[src/rtl/ram_loader.sv]
// Automated programmer for the 16-byte RAM: writes a streamed byte sequence through
// the manual-programming switch port, optionally reading each byte back to verify.
module ram_loader #(
    parameter logic [3:0]  LAST_ADDR = 4'd15,
    parameter int unsigned WE_PULSE  = 1,
    parameter bit          VERIFY    = 1'b1
) (
    input  logic       clk,
    input  logic       clr_n,
    input  logic       start,
    input  logic [7:0] in_data,
    input  logic       in_valid,
    output logic       in_ready,
    output logic       prog_mode,
    output logic       addr_select,
    output logic [3:0] dipswitch_addr,
    output logic [7:0] dipswitch_data,
    output logic       write_enable_n,
    output logic       bus_enable_n,
    input  logic [7:0] bus_in,
    output logic       busy,
    output logic       done,
    output logic       error,
    output logic [3:0] error_addr
);

    typedef enum logic [2:0] {
        ST_IDLE      = 3'd0,
        ST_WAIT_BYTE = 3'd1,
        ST_SETUP     = 3'd2,
        ST_WRITE     = 3'd3,
        ST_HOLD      = 3'd4,
        ST_RD_EN     = 3'd5,
        ST_RD_CMP    = 3'd6,
        ST_FINISH    = 3'd7
    } state_t;

    localparam logic [1:0] WE_LAST = 2'(WE_PULSE - 1);

    state_t     state_r;
    state_t     next_state_s;
    logic [3:0] cnt_r;
    logic [3:0] cnt_nxt_s;
    logic [1:0] we_cnt_r;
    logic [1:0] we_cnt_nxt_s;
    logic       accept_s;
    logic       start_s;
    logic       mismatch_s;
    logic       last_s;

    logic       in_ready_r;
    logic       prog_mode_r;
    logic       addr_select_r;
    logic [3:0] dip_addr_r;
    logic [7:0] dip_data_r;
    logic       write_enable_n_r;
    logic       bus_enable_n_r;
    logic       busy_r;
    logic       done_r;
    logic       error_r;
    logic [3:0] error_addr_r;

    assign last_s = (cnt_r == LAST_ADDR);

    // Next-state, counter and event decode for the load sequence
    always_comb begin
        next_state_s = state_r;
        cnt_nxt_s    = cnt_r;
        we_cnt_nxt_s = we_cnt_r;
        accept_s     = 1'b0;
        start_s      = 1'b0;
        mismatch_s   = 1'b0;
        case (state_r)
            ST_IDLE: begin
                if (start) begin
                    start_s      = 1'b1;
                    cnt_nxt_s    = 4'd0;
                    next_state_s = ST_WAIT_BYTE;
                end else begin
                    next_state_s = ST_IDLE;
                end
            end
            ST_WAIT_BYTE: begin
                if (in_valid && in_ready_r) begin
                    accept_s     = 1'b1;
                    next_state_s = ST_SETUP;
                end else begin
                    next_state_s = ST_WAIT_BYTE;
                end
            end
            ST_SETUP: begin
                we_cnt_nxt_s = 2'd0;
                next_state_s = ST_WRITE;
            end
            ST_WRITE: begin
                if (we_cnt_r == WE_LAST) begin
                    next_state_s = ST_HOLD;
                end else begin
                    we_cnt_nxt_s = we_cnt_r + 2'd1;
                    next_state_s = ST_WRITE;
                end
            end
            ST_HOLD: begin
                if (VERIFY) begin
                    next_state_s = ST_RD_EN;
                end else if (last_s) begin
                    next_state_s = ST_FINISH;
                end else begin
                    cnt_nxt_s    = cnt_r + 4'd1;
                    next_state_s = ST_WAIT_BYTE;
                end
            end
            ST_RD_EN: begin
                next_state_s = ST_RD_CMP;
            end
            ST_RD_CMP: begin
                // A mismatch aborts the load; the bad address is kept for the host
                if (bus_in != dip_data_r) begin
                    mismatch_s   = 1'b1;
                    next_state_s = ST_FINISH;
                end else if (last_s) begin
                    next_state_s = ST_FINISH;
                end else begin
                    cnt_nxt_s    = cnt_r + 4'd1;
                    next_state_s = ST_WAIT_BYTE;
                end
            end
            ST_FINISH: begin
                next_state_s = ST_IDLE;
            end
            default: begin
                next_state_s = ST_IDLE;
            end
        endcase
    end

    // State, counters and latched switch address/data
    always_ff @(posedge clk) begin
        if (!clr_n) begin
            state_r    <= ST_IDLE;
            cnt_r      <= 4'd0;
            we_cnt_r   <= 2'd0;
            dip_addr_r <= 4'd0;
            dip_data_r <= 8'd0;
        end else begin
            state_r  <= next_state_s;
            cnt_r    <= cnt_nxt_s;
            we_cnt_r <= we_cnt_nxt_s;
            if (accept_s) begin
                dip_addr_r <= cnt_r;
                dip_data_r <= in_data;
            end
        end
    end

    // Error flag and first-mismatch address
    always_ff @(posedge clk) begin
        if (!clr_n) begin
            error_r      <= 1'b0;
            error_addr_r <= 4'd0;
        end else if (start_s) begin
            error_r <= 1'b0;
        end else if (mismatch_s) begin
            error_r      <= 1'b1;
            error_addr_r <= dip_addr_r;
        end
    end

    // Control outputs registered from the state being entered, so they are glitch-free
    always_ff @(posedge clk) begin
        if (!clr_n) begin
            in_ready_r       <= 1'b0;
            prog_mode_r      <= 1'b1;
            addr_select_r    <= 1'b1;
            write_enable_n_r <= 1'b1;
            bus_enable_n_r   <= 1'b1;
            busy_r           <= 1'b0;
            done_r           <= 1'b0;
        end else begin
            in_ready_r       <= (next_state_s == ST_WAIT_BYTE);
            prog_mode_r      <= (next_state_s == ST_IDLE) || (next_state_s == ST_FINISH);
            addr_select_r    <= (next_state_s == ST_IDLE) || (next_state_s == ST_FINISH);
            write_enable_n_r <= (next_state_s != ST_WRITE);
            bus_enable_n_r   <= !((next_state_s == ST_RD_EN) || (next_state_s == ST_RD_CMP));
            busy_r           <= !((next_state_s == ST_IDLE) || (next_state_s == ST_FINISH));
            done_r           <= (next_state_s == ST_FINISH);
        end
    end

    assign in_ready       = in_ready_r;
    assign prog_mode      = prog_mode_r;
    assign addr_select    = addr_select_r;
    assign dipswitch_addr = dip_addr_r;
    assign dipswitch_data = dip_data_r;
    assign write_enable_n = write_enable_n_r;
    assign bus_enable_n   = bus_enable_n_r;
    assign busy           = busy_r;
    assign done           = done_r;
    assign error          = error_r;
    assign error_addr     = error_addr_r;

endmodule

[config.mk]
export PLATFORM = asap7
export DESIGN_NAME = ram_loader
export DESIGN_NICKNAME = d
export VERILOG_FILES = /design/src/rtl/ram_loader.sv
export SDC_FILE = /design/constraint.sdc
export NUM_CORES = 1
export LEC_CHECK = 0
export BUFFER_PORTS_ARGS = -buffer_cell BUFx4_ASAP7_75t_R
export CAP_MARGIN = 20
export CORE_UTILIZATION = 40
export CORNER = BC
export DETAILED_ROUTE_END_ITERATION = 8
export PLACE_DENSITY = 0.64
export SLEW_MARGIN = 20
export SYNTH_ARGS = -nofsm -noshare
export SYNTH_HDL_FRONTEND = slang
export SYNTH_SLANG_ARGS = --single-unit
[constraint.sdc]
# times in ps, capacitances in fF
create_clock -name clk -period 192 [get_ports clk]
set_clock_uncertainty 15 [all_clocks]
set_input_delay 38.4 -clock clk [delete_from_list [all_inputs] [get_ports clk]]
set_output_delay 38.4 -clock clk [all_outputs]
set_load 5 [all_outputs]
[asap7_excerpts/config.mk]
# From asap7/config.mk (excerpt)
# The design's config.mk overrides what is set with ?=.
export DONT_USE_CELLS          = *x1p*_ASAP7* *xp*_ASAP7*
export DONT_USE_CELLS          += SDF* ICG*
export IO_PLACER_H             ?= M4
export IO_PLACER_V             ?= M5
export PLACE_DENSITY ?= 0.60
export MIN_ROUTING_LAYER       ?= M2
export MIN_CLK_ROUTING_LAYER   ?= M4
export MAX_ROUTING_LAYER       ?= M7
[asap7_excerpts/tech.lef]
# From asap7/lef/asap7_tech_1x_201209.lef (excerpt)
LAYER M2
  TYPE ROUTING ;
  DIRECTION HORIZONTAL ;
  WIDTH 0.018 ;
  PITCH 0.045 0.036 ;
END M2
LAYER M3
  TYPE ROUTING ;
  DIRECTION VERTICAL ;
  PITCH 0.036 ;
  WIDTH 0.018 ;
END M3
LAYER M4
  TYPE ROUTING ;
  DIRECTION HORIZONTAL ;
  PITCH 0.048 ;
  WIDTH 0.024 ;
END M4
LAYER M5
  TYPE ROUTING ;
  DIRECTION VERTICAL ;
  PITCH 0.048 ;
  WIDTH 0.024 ;
END M5
LAYER M6
  TYPE ROUTING ;
  DIRECTION HORIZONTAL ;
  PITCH 0.064 ;
  WIDTH 0.032 ;
END M6
LAYER M7
  TYPE ROUTING ;
  DIRECTION VERTICAL ;
  PITCH 0.064 ;
  WIDTH 0.032 ;
  TYPE ROUTING ;
  DIRECTION VERTICAL ;
END M7
# From asap7/lef/asap7sc7p5t_28_R_1x_220121a.lef (excerpt)
SITE asap7sc7p5t
  CLASS CORE ;
  SIZE 0.054 BY 0.270 ;
END asap7sc7p5t
[asap7_excerpts/setRC.tcl]
# From asap7/setRC.tcl (excerpt)
# kohm/um and fF/um, for estimates until the routed wires are extracted.
set_layer_rc -layer M2 -resistance 4.62311E-02 -capacitance 1.84542E-01
set_layer_rc -layer M3 -resistance 3.63251E-02 -capacitance 1.53955E-01
set_layer_rc -layer M4 -resistance 2.03083E-02 -capacitance 1.89434E-01
set_layer_rc -layer M5 -resistance 1.93005E-02 -capacitance 1.71593E-01
set_layer_rc -layer M6 -resistance 1.18619E-02 -capacitance 1.76146E-01
set_layer_rc -layer M7 -resistance 1.25311E-02 -capacitance 1.47030E-01
set_wire_rc -signal -resistance 3.23151E-02 -capacitance 1.73323E-01
set_wire_rc -clock -resistance 5.13971E-02 -capacitance 1.44549E-01
[asap7_excerpts/cells.lib]
/* Excerpt of the cell library that the flow read, with its values unchanged. It holds, for a
   selection of cell families, the type with the most total area after synthesis (run 1). It also
   covers part of the worst setup path after layout (run 1). Some of that path's arcs have their
   delay table, with only the index points near the path's slews and loads. Units and nominal
   conditions, the same in each file, are given once. Everything else is left out. */
/* asap7/lib/NLDM/asap7sc7p5t_INVBUF_RVT_FF_nldm_220122.lib.gz */
library (asap7sc7p5t_INVBUF_RVT_FF_nldm_211120) {
  delay_model : table_lookup;
  capacitive_load_unit (1,ff);
  leakage_power_unit : "1pW";
  time_unit : "1ps";
  voltage_unit : "1V";
  nom_temperature : 0;
  nom_voltage : 0.77;
  operating_conditions (PVT_0P77V_0C) {
    process : 1;
    temperature : 0;
    voltage : 0.77;
  }
  lu_table_template (delay_template_7x7_x1) {
    variable_1 : input_net_transition;
    variable_2 : total_output_net_capacitance;
  }
  cell (BUFx3_ASAP7_75t_R) {
    area : 0.08748;
    pin (Y) {
      direction : output;
      function : "A";
      timing () {
        related_pin : "A";
        timing_sense : positive_unate;
        timing_type : combinational;
        cell_fall (delay_template_7x7_x1) {
          index_1 ("20, 40");
          index_2 ("1.44, 2.88, 5.76");
          values ( \
            "16.8735, 18.4813, 21.196", \
            "21.4569, 23.1935, 26.0286" \
          );
        }
      }
    }
    pin (A) {
      direction : input;
      capacitance : 0.693513;
      rise_capacitance : 0.693366;
      fall_capacitance : 0.693513;
    }
  }
  cell (INVx1_ASAP7_75t_R) {
    area : 0.04374;
    leakage_power () {
      value : 32.6162;
    }
    pin (Y) {
      direction : output;
      function : "!A";
    }
    pin (A) {
      direction : input;
      capacitance : 0.683716;
      rise_capacitance : 0.683678;
      fall_capacitance : 0.683716;
    }
  }
}
/* asap7/lib/NLDM/asap7sc7p5t_OA_RVT_FF_nldm_211120.lib.gz */
library (asap7sc7p5t_OA_RVT_FF_nldm_211120) {
  lu_table_template (delay_template_7x7_x1) {
    variable_1 : input_net_transition;
    variable_2 : total_output_net_capacitance;
  }
  cell (OA211x2_ASAP7_75t_R) {
    area : 0.11664;
    leakage_power () {
      value : 109.87;
    }
    pin (Y) {
      direction : output;
      function : "(A1 * B * C) + (A2 * B * C)";
    }
    pin (A1) {
      direction : input;
      capacitance : 0.541166;
      rise_capacitance : 0.536639;
      fall_capacitance : 0.541166;
    }
    pin (A2) {
      direction : input;
      capacitance : 0.570419;
      rise_capacitance : 0.570067;
      fall_capacitance : 0.570419;
    }
    pin (B) {
      direction : input;
      capacitance : 0.437017;
      rise_capacitance : 0.437017;
      fall_capacitance : 0.430291;
    }
    pin (C) {
      direction : input;
      capacitance : 0.447261;
      rise_capacitance : 0.447261;
      fall_capacitance : 0.439142;
    }
  }
  cell (OAI21x1_ASAP7_75t_R) {
    area : 0.11664;
    pin (Y) {
      direction : output;
      function : "(!A1 * !A2) + (!B)";
      timing () {
        related_pin : "A1";
        timing_sense : negative_unate;
        timing_type : combinational;
        cell_rise (delay_template_7x7_x1) {
          index_1 ("20, 40, 80");
          index_2 ("0.72, 1.44");
          values ( \
            "11.6419, 13.9745", \
            "15.0582, 18.0923", \
            "19.9028, 23.8258" \
          );
        }
      }
    }
    pin (A1) {
      direction : input;
      capacitance : 1.23921;
      rise_capacitance : 1.23921;
      fall_capacitance : 1.22492;
    }
    pin (A2) {
      direction : input;
      capacitance : 1.07892;
      rise_capacitance : 1.07761;
      fall_capacitance : 1.07892;
    }
    pin (B) {
      direction : input;
      capacitance : 1.37889;
      rise_capacitance : 1.37827;
      fall_capacitance : 1.37889;
    }
  }
}
/* asap7/lib/NLDM/asap7sc7p5t_SIMPLE_RVT_FF_nldm_211120.lib.gz */
library (asap7sc7p5t_SIMPLE_RVT_FF_nldm_250407) {
  lu_table_template (delay_template_7x7) {
    variable_1 : input_net_transition;
    variable_2 : total_output_net_capacitance;
  }
  cell (AND2x2_ASAP7_75t_R) {
    area : 0.08748;
    pin (Y) {
      direction : output;
      function : "(A * B)";
      timing () {
        related_pin : "B";
        timing_sense : positive_unate;
        timing_type : combinational;
        cell_rise (delay_template_7x7) {
          index_1 ("5, 10, 20");
          index_2 ("1.44, 2.88");
          values ( \
            "14.5526, 17.064", \
            "16.0074, 18.5079", \
            "18.674, 21.1732" \
          );
        }
      }
    }
    pin (A) {
      direction : input;
      capacitance : 0.565527;
      rise_capacitance : 0.565527;
      fall_capacitance : 0.554236;
    }
    pin (B) {
      direction : input;
      capacitance : 0.577011;
      rise_capacitance : 0.576139;
      fall_capacitance : 0.577011;
    }
  }
  cell (NOR2x1_ASAP7_75t_R) {
    area : 0.08748;
    pin (Y) {
      direction : output;
      function : "(!A * !B)";
      timing () {
        related_pin : "B";
        timing_sense : negative_unate;
        timing_type : combinational;
        cell_fall (delay_template_7x7) {
          index_1 ("10, 20");
          index_2 ("2.88, 5.76, 11.52");
          values ( \
            "12.5792, 19.3799, 32.7821", \
            "15.6103, 22.5113, 35.9617" \
          );
        }
      }
    }
    pin (A) {
      direction : input;
      capacitance : 1.08944;
      rise_capacitance : 1.05275;
      fall_capacitance : 1.08944;
    }
    pin (B) {
      direction : input;
      capacitance : 1.10419;
      rise_capacitance : 1.10419;
      fall_capacitance : 1.10223;
    }
  }
  cell (XOR2x2_ASAP7_75t_R) {
    area : 0.16038;
    cell_leakage_power : 157.72;
    leakage_power () {
      value : 157.72;
    }
    pin (Y) {
      direction : output;
      function : "(A * !B) + (!A * B)";
    }
    pin (A) {
      direction : input;
      capacitance : 0.995826;
      rise_capacitance : 0.918719;
      fall_capacitance : 0.995826;
    }
    pin (B) {
      direction : input;
      capacitance : 1.08174;
      rise_capacitance : 1.08174;
      fall_capacitance : 1.0752;
    }
  }
}
/* asap7/lib/NLDM/asap7sc7p5t_SEQ_RVT_FF_nldm_220123.lib */
library (asap7sc7p5t_SEQ_RVT_FF_nldm_220123) {
  lu_table_template (delay_template_7x7) {
    variable_1 : input_net_transition;
    variable_2 : total_output_net_capacitance;
  }
  cell (DFFHQNx1_ASAP7_75t_R) {
    area : 0.2916;
    leakage_power () {
      value : 150.698;
    }
    pin (QN) {
      direction : output;
      function : "IQN";
      timing () {
        related_pin : "CLK";
        timing_sense : non_unate;
        timing_type : rising_edge;
        cell_fall (delay_template_7x7) {
          index_1 ("20, 40");
          index_2 ("2.88, 5.76");
          values ( \
            "45.8049, 54.6668", \
            "49.7248, 58.5865" \
          );
        }
      }
    }
    pin (CLK) {
      direction : input;
      capacitance : 0.52201;
      rise_capacitance : 0.517449;
      fall_capacitance : 0.52201;
    }
    pin (D) {
      direction : input;
      capacitance : 0.62135;
      rise_capacitance : 0.62135;
      fall_capacitance : 0.619256;
    }
    ff (IQN,IQNN) {
      clocked_on : "CLK";
      next_state : "!D";
    }
  }
}
Cells and area after synthesis (run 1), for the excerpt's cell types
{"cell_type": "DFFHQNx1", "count": 32, "total_area_um2": 9.331}
{"cell_type": "OA211x2", "count": 16, "total_area_um2": 1.866}
{"cell_type": "INVx1", "count": 31, "total_area_um2": 1.356}
{"cell_type": "XOR2x2", "count": 8, "total_area_um2": 1.283}
{"cell_type": "AND2x2", "count": 7, "total_area_um2": 0.612}
{"cell_type": "NOR2x1", "count": 6, "total_area_um2": 0.525}
{"cell_type": "BUFx3", "count": 4, "total_area_um2": 0.350}
{"cell_type": "OAI21x1", "count": 1, "total_area_um2": 0.117}
{"cell_type": "types not in the excerpt (24)", "count": 68, "total_area_um2": 6.853}
{"cell_type": "all cells", "count": 173, "total_area_um2": 22.293}

Worst setup path after layout (run 1), arc by arc
Loads are pin plus wire capacitance. Wire resistance can move a delay away from a plain table lookup.
{"block": "layout_launch", "path_kind": "register -> register", "launch_clock_arrival_ps": 35.9}
{"cell_type": "DFFHQNx1", "pins": "CLK->QN", "edge_in_out": "rise->fall", "wire_delay_in_ps": 0.0, "input_transition_ps": 21.0, "output_load_fF": 3.98, "arc_delay_ps": 49.3, "out_arrival_ps": 85.1}
{"cell_type": "BUFx3", "pins": "A->Y", "edge_in_out": "fall->fall", "wire_delay_in_ps": 0.1, "input_transition_ps": 31.1, "output_load_fF": 5.06, "arc_delay_ps": 23.0, "out_arrival_ps": 108.2}
{"cell_type": "NOR2x1", "pins": "A->Y", "edge_in_out": "fall->rise", "wire_delay_in_ps": 0.1, "input_transition_ps": 13.0, "output_load_fF": 1.73, "arc_delay_ps": 11.4, "out_arrival_ps": 119.7}
{"cell_type": "AND2x2", "pins": "B->Y", "edge_in_out": "rise->rise", "wire_delay_in_ps": 0.1, "input_transition_ps": 14.5, "output_load_fF": 1.56, "arc_delay_ps": 17.4, "out_arrival_ps": 137.1}
{"cell_type": "AND4x2", "pins": "A->Y", "edge_in_out": "rise->rise", "wire_delay_in_ps": 0.1, "input_transition_ps": 8.8, "output_load_fF": 3.79, "arc_delay_ps": 29.5, "out_arrival_ps": 166.8}
{"cell_type": "NOR2x1", "pins": "B->Y", "edge_in_out": "rise->fall", "wire_delay_in_ps": 0.4, "input_transition_ps": 19.7, "output_load_fF": 3.48, "arc_delay_ps": 16.9, "out_arrival_ps": 184.0}
{"cell_type": "OAI21x1", "pins": "A1->Y", "edge_in_out": "fall->rise", "wire_delay_in_ps": 0.2, "input_transition_ps": 24.0, "output_load_fF": 0.72, "arc_delay_ps": 12.3, "out_arrival_ps": 196.5}
{"block": "layout_path_end", "arrival_time_ps": 196.6, "required_ps": 204.1, "path_slack_ps": 7.6}

==> results.py, run 1 <==
metrics = {
    "outcome": {
        "status": "complete, no violations",
    },
    "timing": {
        "fin_crit_sh": 0.9606,
        "setup_viol": 0,
        "setup_ws_ps": 7.562,
        "rsz0062_at_grt": "no",
        "max_freq_mhz": 5422,
        "drv_slew": 0,
        "setup-tns-final_ps": 0,
        "finalHoldViolations": 0,
        "relSlewSlack": 0.8932,
        "period_needed_ps": 184.4,
        "tightestPinTransition_ps": 34.17,
    },
    "min_path": {
        "hold_depth": 2,
        "hold_end": "we_cnt_r[1]",
        "hold_start": "clr_n",
        "hp-class": "in -> reg",
    },
    "global_routing": {
        "overflow": 0,
        "grt_max_degree": 17,
        "grt_pass1_vias": 1648,
        "busiest_layer": "M2",
        "m3_usage": 0.1145,
        "grtUsagem2": 0.1251,
        "grt_util_m4": 0.03330,
        "grt_pass1_wl_um": 690,
        "track_usage": 0.06129,
    },
    "floorplan": {
        "die-area_sq_um": 89.59,
        "rows": 27,
        "core_area_sq_um": 53.93,
        "start_util": 0.4134,
        "die_height_um": 9.465,
        "die_w_um": 9.465,
        "io_pins": 44,
    },
    "logic_synthesis": {
        "synth_seq_cells": 32,
        "avgSynthCellArea_sq_um": 0.1289,
        "syn_area_sq_um": 22.29,
        "synth.distinct_cells": 32,
        "synth_seq_area_share": 0.4186,
        "yosys_warnings": 1,
        "syn-num-nets": 193,
        "syn-instance-count": 173,
    },
    "layout": {
        "drive_gt1_frac": 0.5086,
        "antenna_cells": 0,
        "nets": 252,
        "final_cells": 286,
        "finish.utilization": 0.5539,
        "syn_to_final_growth_pct": 34.01,
    },
    "routing": {
        "drt_wl_total_um": 420,
        "ant_nets": 0,
        "detail_route.iter0.violations": 30,
        "vias_per_cell": 5.783,
        "wl_per_cell_um": 1.469,
        "vias": 1654,
        "drc_errors": 0,
        "firstDrtPassIters": 2,
    },
    "setup_path": {
        "rrSetupSlack_ps": 8,
        "critPathBufInv": 1,
        "critical-path-slowest-cell": "DFFHQNx1",
        "crit_chain": "BUFx3 > NOR2x1 > AND2x2 > AND4x2 > NOR2x1 > OAI21x1",
        "cp.arrival_ps": 197,
        "path_common_cell": "NOR2x1",
        "rr_endpoint": "cnt_r[1]",
        "r2r-start": "state_r[2]",
        "rr_worst_depth": 6,
        "end_kind": "flop",
        "critPathLaunchType": "flop",
        "cp_top_family": "simple AND/OR/NAND/NOR gates",
        "cp_max_fo": 6,
        "required_ps": 204,
        "slowest_delay_ps": 49,
        "crit_type": "reg -> reg",
    },
    "clocking": {
        "numCtsBuffers": 5,
        "cts_setup_buffers": 0,
        "cts_hold_buf": 0,
        "cts.sinks": 32,
        "cts_resized": 0,
        "cts_tree": "built",
        "clock-root-buffer": "BUFx2",
        "clk_pin_slew_ps": 21,
        "htreeDepth": 2,
        "clkLatencyLatePin_ps": 37,
        "clk_path_buf_depth": 2,
    },
    "placement": {
        "post-place-ws_ps": -6.227,
        "port_buffers": 43,
        "numPlacedInstances": 279,
        "gp_congestion": 0.4949,
        "hpwl_um": 338.4,
    },
    "power": {
        "p_leak_nw": 22.01,
        "power.density_nw_per_um2": 17560,
        "ir_drop_uv": 4417,
    },
    "run": {
        "drv_cap": 0,
    },
}
==> layout make-up <==
cell class / count / area, sq um
Clock buffer: 7 / 0.5978
Sequential cell: 32 / 9.346
Timing Repair Buffer: 60 / 6.109
Fill cell: 298 / 24.06
Inverter: 33 / 1.516
Multi-Input combinational cell: 100 / 10.73
Tap cell: 54 / 1.575
==> layout by cell type, fill, tap and decap left out, drive strengths merged, types with 3 or more instances in the layout <==
cell type  netlist  final
AND2             7      7
AND3             4      4
AND4             7      7
AO21             3      3
AOI21            6      6
BUF              8     67
DFFHQN          32     32
INV             33     33
NAND2           11     11
NOR2             6      6
OA21             3      3
OA211           16     16
OR2             12     12
OR3              4      4
OR4              5      5
XOR2             8      8
==> worst max path at each step <==
stage	to	startpoint	depth (start not counted)	slack, ps
final	cnt_r[1]	state_r[2]	6	8
after global placement	dipswitch_addr[3]	in_valid	7	-6
after CTS	cnt_r[1]	state_r[2]	6	7
after floorplan	dipswitch_addr[0]	state_r[1]	5	3
after global routing	cnt_r[1]	state_r[2]	6	2
after detailed placement	dipswitch_addr[3]	in_valid	7	-6
==> registers in the layout (all words and copies together), names as in the netlist, 2 cells and up <==
register and count:
dipswitch_data 8, we_cnt_r 2, state_r 3, error_addr 4, cnt_r 4, dipswitch_addr 4
==> stage by stage <==
stage	power (W)	hold WS, ps	instance area (sq um)
after floorplan	0.0003520	20.18	22.31
after global placement	0.0003906	21.26	29.28
after detailed placement	0.0003915	21.57	29.28
after CTS	0.0005268	10.46	29.87
after global routing	0.0005382	8.908	29.87
final	0.0005247	10.26	29.87
==> metal layers <==
layer | vias to the layer above | routed length (um) | share of wire
M2 | 842 | 162 | 0.39
M6 | 0 | 0 | 0
M1 | 688 | - | -
M7 | - | 0 | 0
M4 | 22 | 44 | 0.10
M3 | 102 | 188 | 0.45
M5 | 0 | 24 | 0.057
==> cell usage after synthesis <==
master | count | area (sq um)
AO21x1 | 3 | 0.2624
OR5x1 | 1 | 0.1166
INVx1 | 31 | 1.356
OR2x2 | 10 | 0.8748
AND3x1 | 4 | 0.3499
OA21x2 | 3 | 0.3062
OAI21x1 | 1 | 0.1166
AO32x1 | 1 | 0.1166
BUFx2 | 3 | 0.2187
AND2x2 | 7 | 0.6124
INVx2 | 1 | 0.05832
OAI22x1 | 1 | 0.1458
NAND3x1 | 1 | 0.1604
OR3x1 | 4 | 0.3499
INVx5 | 1 | 0.1021
AOI21x1 | 6 | 0.6998
NOR2x1 | 6 | 0.5249
DFFHQNx1 | 32 | 9.331
AND4x1 | 6 | 0.6124
XOR2x2 | 8 | 1.283
OA211x2 | 16 | 1.866
OR4x1 | 4 | 0.4082
AO221x1 | 1 | 0.1458
BUFx3 | 4 | 0.3499
OR2x4 | 1 | 0.1166
NAND2x1 | 11 | 0.9623
OR2x6 | 1 | 0.1750
AOI211x1 | 1 | 0.1750
BUFx6f | 1 | 0.1458
AND4x2 | 1 | 0.1166
AND5x1 | 1 | 0.1166
OR4x2 | 1 | 0.1166
==> power breakdown <==
part / switching (W) / leakage, nW / internal, W / total (W)
clock: 0.0000837 / 0.391 / 0.0000601 / 0.000144
sequential: 0.00000537 / 5.20 / 0.000265 / 0.000270
combinational: 0.0000526 / 16.4 / 0.0000581 / 0.000111
total: 0.000142 / 22.0 / 0.000383 / 0.000525
==> cells by family (layout without fill, tap and decap cells) <==
group | after synthesis | in the layout | share of synthesized area
flops | 32 | 32 | 0.4186
buf+inv | 41 | 100 | 0.1001
simple gates | 59 | 59 | 0.2518
xor+xnor | 8 | 8 | 0.05755
compound gates | 33 | 33 | 0.1720
Power figures use the tool's default switching activity.
==> run 2, diff against run 1 <==
- CORE_ASPECT_RATIO: unset -> 0.7
- RECOVER_POWER: unset -> 25
==> results.py, run 2 (synthesis gave the netlist of run 1 again) <==
metrics = {
    "clocking": {
        "htreeDepth": 2,
        "clock-root-buffer": "BUFx2",
        "clkLatencyLatePin_ps": 38,
        "numCtsBuffers": 5,
        "cts.sinks": 32,
        "clk_path_buf_depth": 2,
        "clk_pin_slew_ps": 23,
        "cts_tree": "built",
    },
    "power": {
        "power.density_nw_per_um2": 19450,
        "ir_drop_uv": 5838,
        "p_leak_nw": 22.67,
        "fin_total_pwr_w": 0.0005884,
    },
    "timing": {
        "setup-tns-final_ps": 0,
        "setup_viol": 0,
        "fin_crit_sh": 0.9704,
        "setup_ws_ps": 5.688,
        "period_needed_ps": 186.3,
        "finalHoldViolations": 0,
        "relSlewSlack": 0.8952,
        "max_freq_mhz": 5367,
        "tightestPinTransition_ps": 33.53,
        "drv_slew": 0,
        "rsz0062_at_grt": "no",
    },
    "layout": {
        "finish.utilization": 0.5751,
        "multiInputGateArea_sq_um": 10.85,
        "syn_to_final_growth_pct": 35.71,
        "drive_gt1_frac": 0.5274,
        "largest_register_ffs": 8,
        "nets": 256,
        "final-seq-area_sq_um": 9.346,
        "final_common_cell": "BUFx4",
        "stdcell_area_sq_um": 30.25,
        "antenna_cells": 0,
        "final_cell_mix": "43 x BUFx4, 31 x INVx1, 31 x DFFHQNx1",
        "fillers": 296,
    },
    "global_routing": {
        "grt_pass1_wl_um": 738,
        "grt_max_degree": 18,
        "grt_pass1_vias": 1664,
        "track_usage": 0.06428,
        "overflow": 0,
    },
    "setup_path": {
        "cp_max_fo": 6,
        "rr_endpoint": "cnt_r[0]",
        "rr_worst_depth": 6,
        "critPathLaunchType": "flop",
        "slowest_delay_ps": 50,
        "rrSetupSlack_ps": 6,
        "r2r-start": "state_r[2]",
        "crit_chain": "BUFx3 > NOR2x2 > AND2x2 > AND4x2 > AND3x1 > AO21x1",
        "critical-path-slowest-cell": "DFFHQNx1",
        "crit_type": "reg -> reg",
        "required_ps": 208,
        "cp.arrival_ps": 202,
        "end_kind": "flop",
    },
    "placement": {
        "dpl_cell_area_sq_um": 28.96,
        "hpwl_um": 353.7,
        "gp_congestion": 0.5358,
        "post-place-ws_ps": -6.451,
        "port_buffers": 43,
    },
    "min_path": {
        "hold_end": "addr_select",
        "hp-class": "in -> reg",
        "hold_start": "clr_n",
        "hold_depth": 3,
    },
    "routing": {
        "drt_wl_total_um": 444,
        "wl_per_cell_um": 1.580,
        "detail_route.iter0.violations": 29,
        "vias_per_cell": 6.060,
        "drc_errors": 0,
        "ant_nets": 0,
        "vias": 1703,
        "firstDrtPassIters": 3,
    },
    "floorplan": {
        "rows": 22,
        "die_height_um": 8.245,
        "start_util": 0.4238,
        "core_area_sq_um": 52.60,
        "die_w_um": 10.92,
        "die-area_sq_um": 90.05,
        "io_pins": 44,
    },
    "run": {
        "drv_cap": 0,
    },
    "outcome": {
        "status": "complete, no violations",
    },
}
-- run 2: changes by cell type in the layout (fill, tap and decap cells not counted) --
cell,change
BUFx3,+4
BUFx12,+2
BUFx2,+2
BUFx6f,-2
NOR2x1,-2
NOR2x2,+2
BUFx4f,-1
-- run 2: what timing repair did --
action	in CTS	in global routing
setup endpoints to repair	0	5
setup buffers	0	2
hold endpoints to repair	1	0
hold buffers	1	0
resized for setup	0	2
-- run 2: worst max-delay path by stage --
stage               startpoint                 to  slack, ps  cells past startpoint
finish              state_r[2]           cnt_r[0]          6                      6
global route        state_r[2]           cnt_r[0]          2                      6
CTS                 state_r[2]      error_addr[3]          5                      7
detailed placement   bus_in[1]           in_ready         -6                      6
global placement     bus_in[6]           in_ready         -5                      6
floorplan           state_r[1]  dipswitch_addr[0]          3                      5
-- run 2: metal layers --
layer,up-vias,GRT usage,routed length (um)
M7,-,0,0
M6,0,0,0
M5,0,0.03384,26
M4,34,0.03131,41
M3,101,0.1207,202
M2,871,0.1308,174
M1,697,-,-
-- run 2: area by class of cell --
cell class / count / share of cell area
Inverter: 33 / 0.05012
Clock buffer: 8 / 0.03133
Timing Repair Buffer: 64 / 0.2087
Multi-Input combinational cell: 100 / 0.3586
Sequential cell: 32 / 0.3089
Tap cell: 44 / 0.04241
-- run 2: per-stage QoR --
| stage | hold WS [ps] | cells |
|---|---|---|
| 4_1_cts | 8.620 | 279 |
| 3_5_place_dp | 22.59 | 270 |
| 5_1_grt | 6.691 | 281 |
| 3_3_place_gp | 21.22 | 270 |
| 2_1_floorplan | 20.18 | 173 |
| 6_report | 8.659 | 281 |
-- run 2: critical path, delay by kind of cell, from the launching register on --
kind            cells  cell delay [ps]
buf+inv             1               24
flops               1               50
simple gates        4               77
compound gates      1               12
-- run 2: power breakdown --
part	total [W]	switching [W]	internal, W
clock	0.000207	0.0000894	0.000117
sequential	0.000270	0.00000509	0.000265
combinational	0.000112	0.0000533	0.0000585
total	0.000588	0.000148	0.000441
==> run 3, diff against run 2 <==
- SETUP_SLACK_MARGIN: unset -> 15.0
==> results.py, run 3 (synthesis gave the netlist of run 1 again) <==
metrics = {
    "outcome": {
        "status": "complete, no violations",
    },
    "setup_path": {
        "slowest_delay_ps": 49,
        "rr_worst_depth": 6,
        "cp.arrival_ps": 199,
        "endpoint": "cnt_r[0]",
        "crit_chain": "BUFx2 > NOR2x2 > AND2x2 > AND4x2 > AND3x1 > AO21x1",
        "critPathLaunchType": "flop",
        "rrSetupSlack_ps": 9,
        "worstSetupStartpoint": "state_r[2]",
        "critical-path-slowest-cell": "DFFHQNx1",
        "cp_max_fo": 4,
        "crit_type": "reg -> reg",
        "rr_endpoint": "cnt_r[0]",
        "end_kind": "flop",
        "r2r-start": "state_r[2]",
        "required_ps": 208,
    },
    "timing": {
        "setup_viol": 0,
        "drv_slew": 0,
        "finalHoldViolations": 0,
        "fin_crit_sh": 0.9552,
        "period_needed_ps": 183.4,
        "tightestPinTransition_ps": 35.43,
        "rsz0062_at_grt": "yes",
        "max_freq_mhz": 5453,
        "relSlewSlack": 0.8893,
    },
    "placement": {
        "hpwl_um": 347,
        "port_buffers": 43,
        "gp_congestion": 0.5040,
    },
    "global_routing": {
        "grt_pass1_vias": 1722,
        "grt_max_degree": 18,
        "track_usage": 0.06343,
        "overflow": 0,
        "grt_pass1_wl_um": 727,
    },
    "clocking": {
        "clock-root-buffer": "BUFx2",
        "clk_pin_slew_ps": 22,
        "clkLatencyLatePin_ps": 38,
        "cts_tree": "built",
        "numCtsBuffers": 5,
        "clk_path_buf_depth": 2,
        "htreeDepth": 2,
        "cts.sinks": 32,
    },
    "routing": {
        "detail_route.iter0.violations": 13,
        "firstDrtPassIters": 3,
        "drc_errors": 0,
        "vias_per_cell": 5.878,
        "drt_wl_total_um": 434,
        "vias": 1681,
        "wl_per_cell_um": 1.517,
        "ant_nets": 0,
    },
    "layout": {
        "nets": 261,
        "final_common_cell": "BUFx4",
        "fillers": 264,
        "antenna_cells": 0,
        "multiInputGateArea_sq_um": 10.85,
        "drive_gt1_frac": 0.5413,
        "final-seq-area_sq_um": 9.346,
        "finish.utilization": 0.5843,
        "final_cell_mix": "43 x BUFx4, 31 x DFFHQNx1, 30 x INVx1",
        "largest_register_ffs": 8,
        "syn_to_final_growth_pct": 37.87,
    },
    "floorplan": {
        "io_pins": 44,
        "start_util": 0.4238,
        "die-area_sq_um": 90.05,
        "core_area_sq_um": 52.60,
        "die_height_um": 8.245,
        "rows": 22,
        "die_w_um": 10.92,
    },
    "power": {
        "p_leak_nw": 23.48,
        "power.density_nw_per_um2": 17920,
        "ir_drop_uv": 5644,
        "fin_total_pwr_w": 0.0005508,
    },
    "min_path": {
        "hp-class": "in -> reg",
    },
    "run": {
        "drv_cap": 0,
    },
}
[run 3: cell count changes in the layout (fill, tap and decap cells not counted)]
| cell | delta |
|---|---|
| BUFx4f | -1 |
| BUFx3 | +1 |
| INVx2 | +1 |
| INVx3 | +1 |
| INVx1 | -1 |
| BUFx2 | +1 |
| BUFx6f | +4 |
| BUFx12 | -1 |
[run 3: power by group]
part	total [W]	internal, W	switching (W)
logic	0.000114	0.0000605	0.0000533
registers	0.000271	0.000265	0.00000593
clock network	0.000166	0.0000794	0.0000870
[run 3: final cells by class]
type / count / share of cell area
inverters: 33 / 0.04981
repair buffers: 69 / 0.2272
flip-flops and latches: 32 / 0.3041
clock inverters: 1 / 0.002372
well taps: 44 / 0.04175
multi-input cells: 100 / 0.3529
clock buffers: 7 / 0.02182
[run 3: how the worst min path moves through the flow]
stage,from,to,slack (ps),cells after the start
after global routing,clr_n,addr_select,8,3
final,clr_n,addr_select,10,3
after detailed placement,error,error,22,1
after CTS,clr_n,addr_select,9,3
after global placement,error,error,21,1
after floorplan,error,error,20,1
[run 3: metrics by stage]
step | instances | hold WS (ps) | worst slack [ps] | cell area, sq um | setup TNS (ps)
after global routing | 286 | 8.399 | 4.886 | 30.73 | 0
after detailed placement | 273 | 21.76 | -6.135 | 29.23 | -44.32
after floorplan | 173 | 20.18 | 6.191 | 22.38 | 0
final | 286 | 9.845 | 8.604 | 30.73 | 0
after CTS | 286 | 8.868 | 9.473 | 30.75 | 0
after global placement | 273 | 21.23 | -5.674 | 29.23 | -33.40
[run 3: timing repair]
item                                    in CTS  in global routing
hold endpoints to repair                     1                  0
hold buffers                                 1                  0
setup buffers                                3                  0
gates cloned                                 1                  0
resized for setup                           11                  0
endpoints found under the setup margin      22                 26
pin swaps                                   14                  6
[run 3: critical path: cells and delay by family (launching register included)]
kind,cells,cell delay (ps)
flops,1,49
simple gates,4,76
compound gates,1,12
buf+inv,1,25
[run 3: metal layers]
layer | share of wire | wire length [um] | global-route usage
M4 | 0.10 | 44 | 0.03351
M3 | 0.44 | 192 | 0.1150
M2 | 0.40 | 174 | 0.1334
M7 | 0 | 0 | 0
M6 | 0 | 0 | 0
M5 | 0.053 | 23 | 0.03051
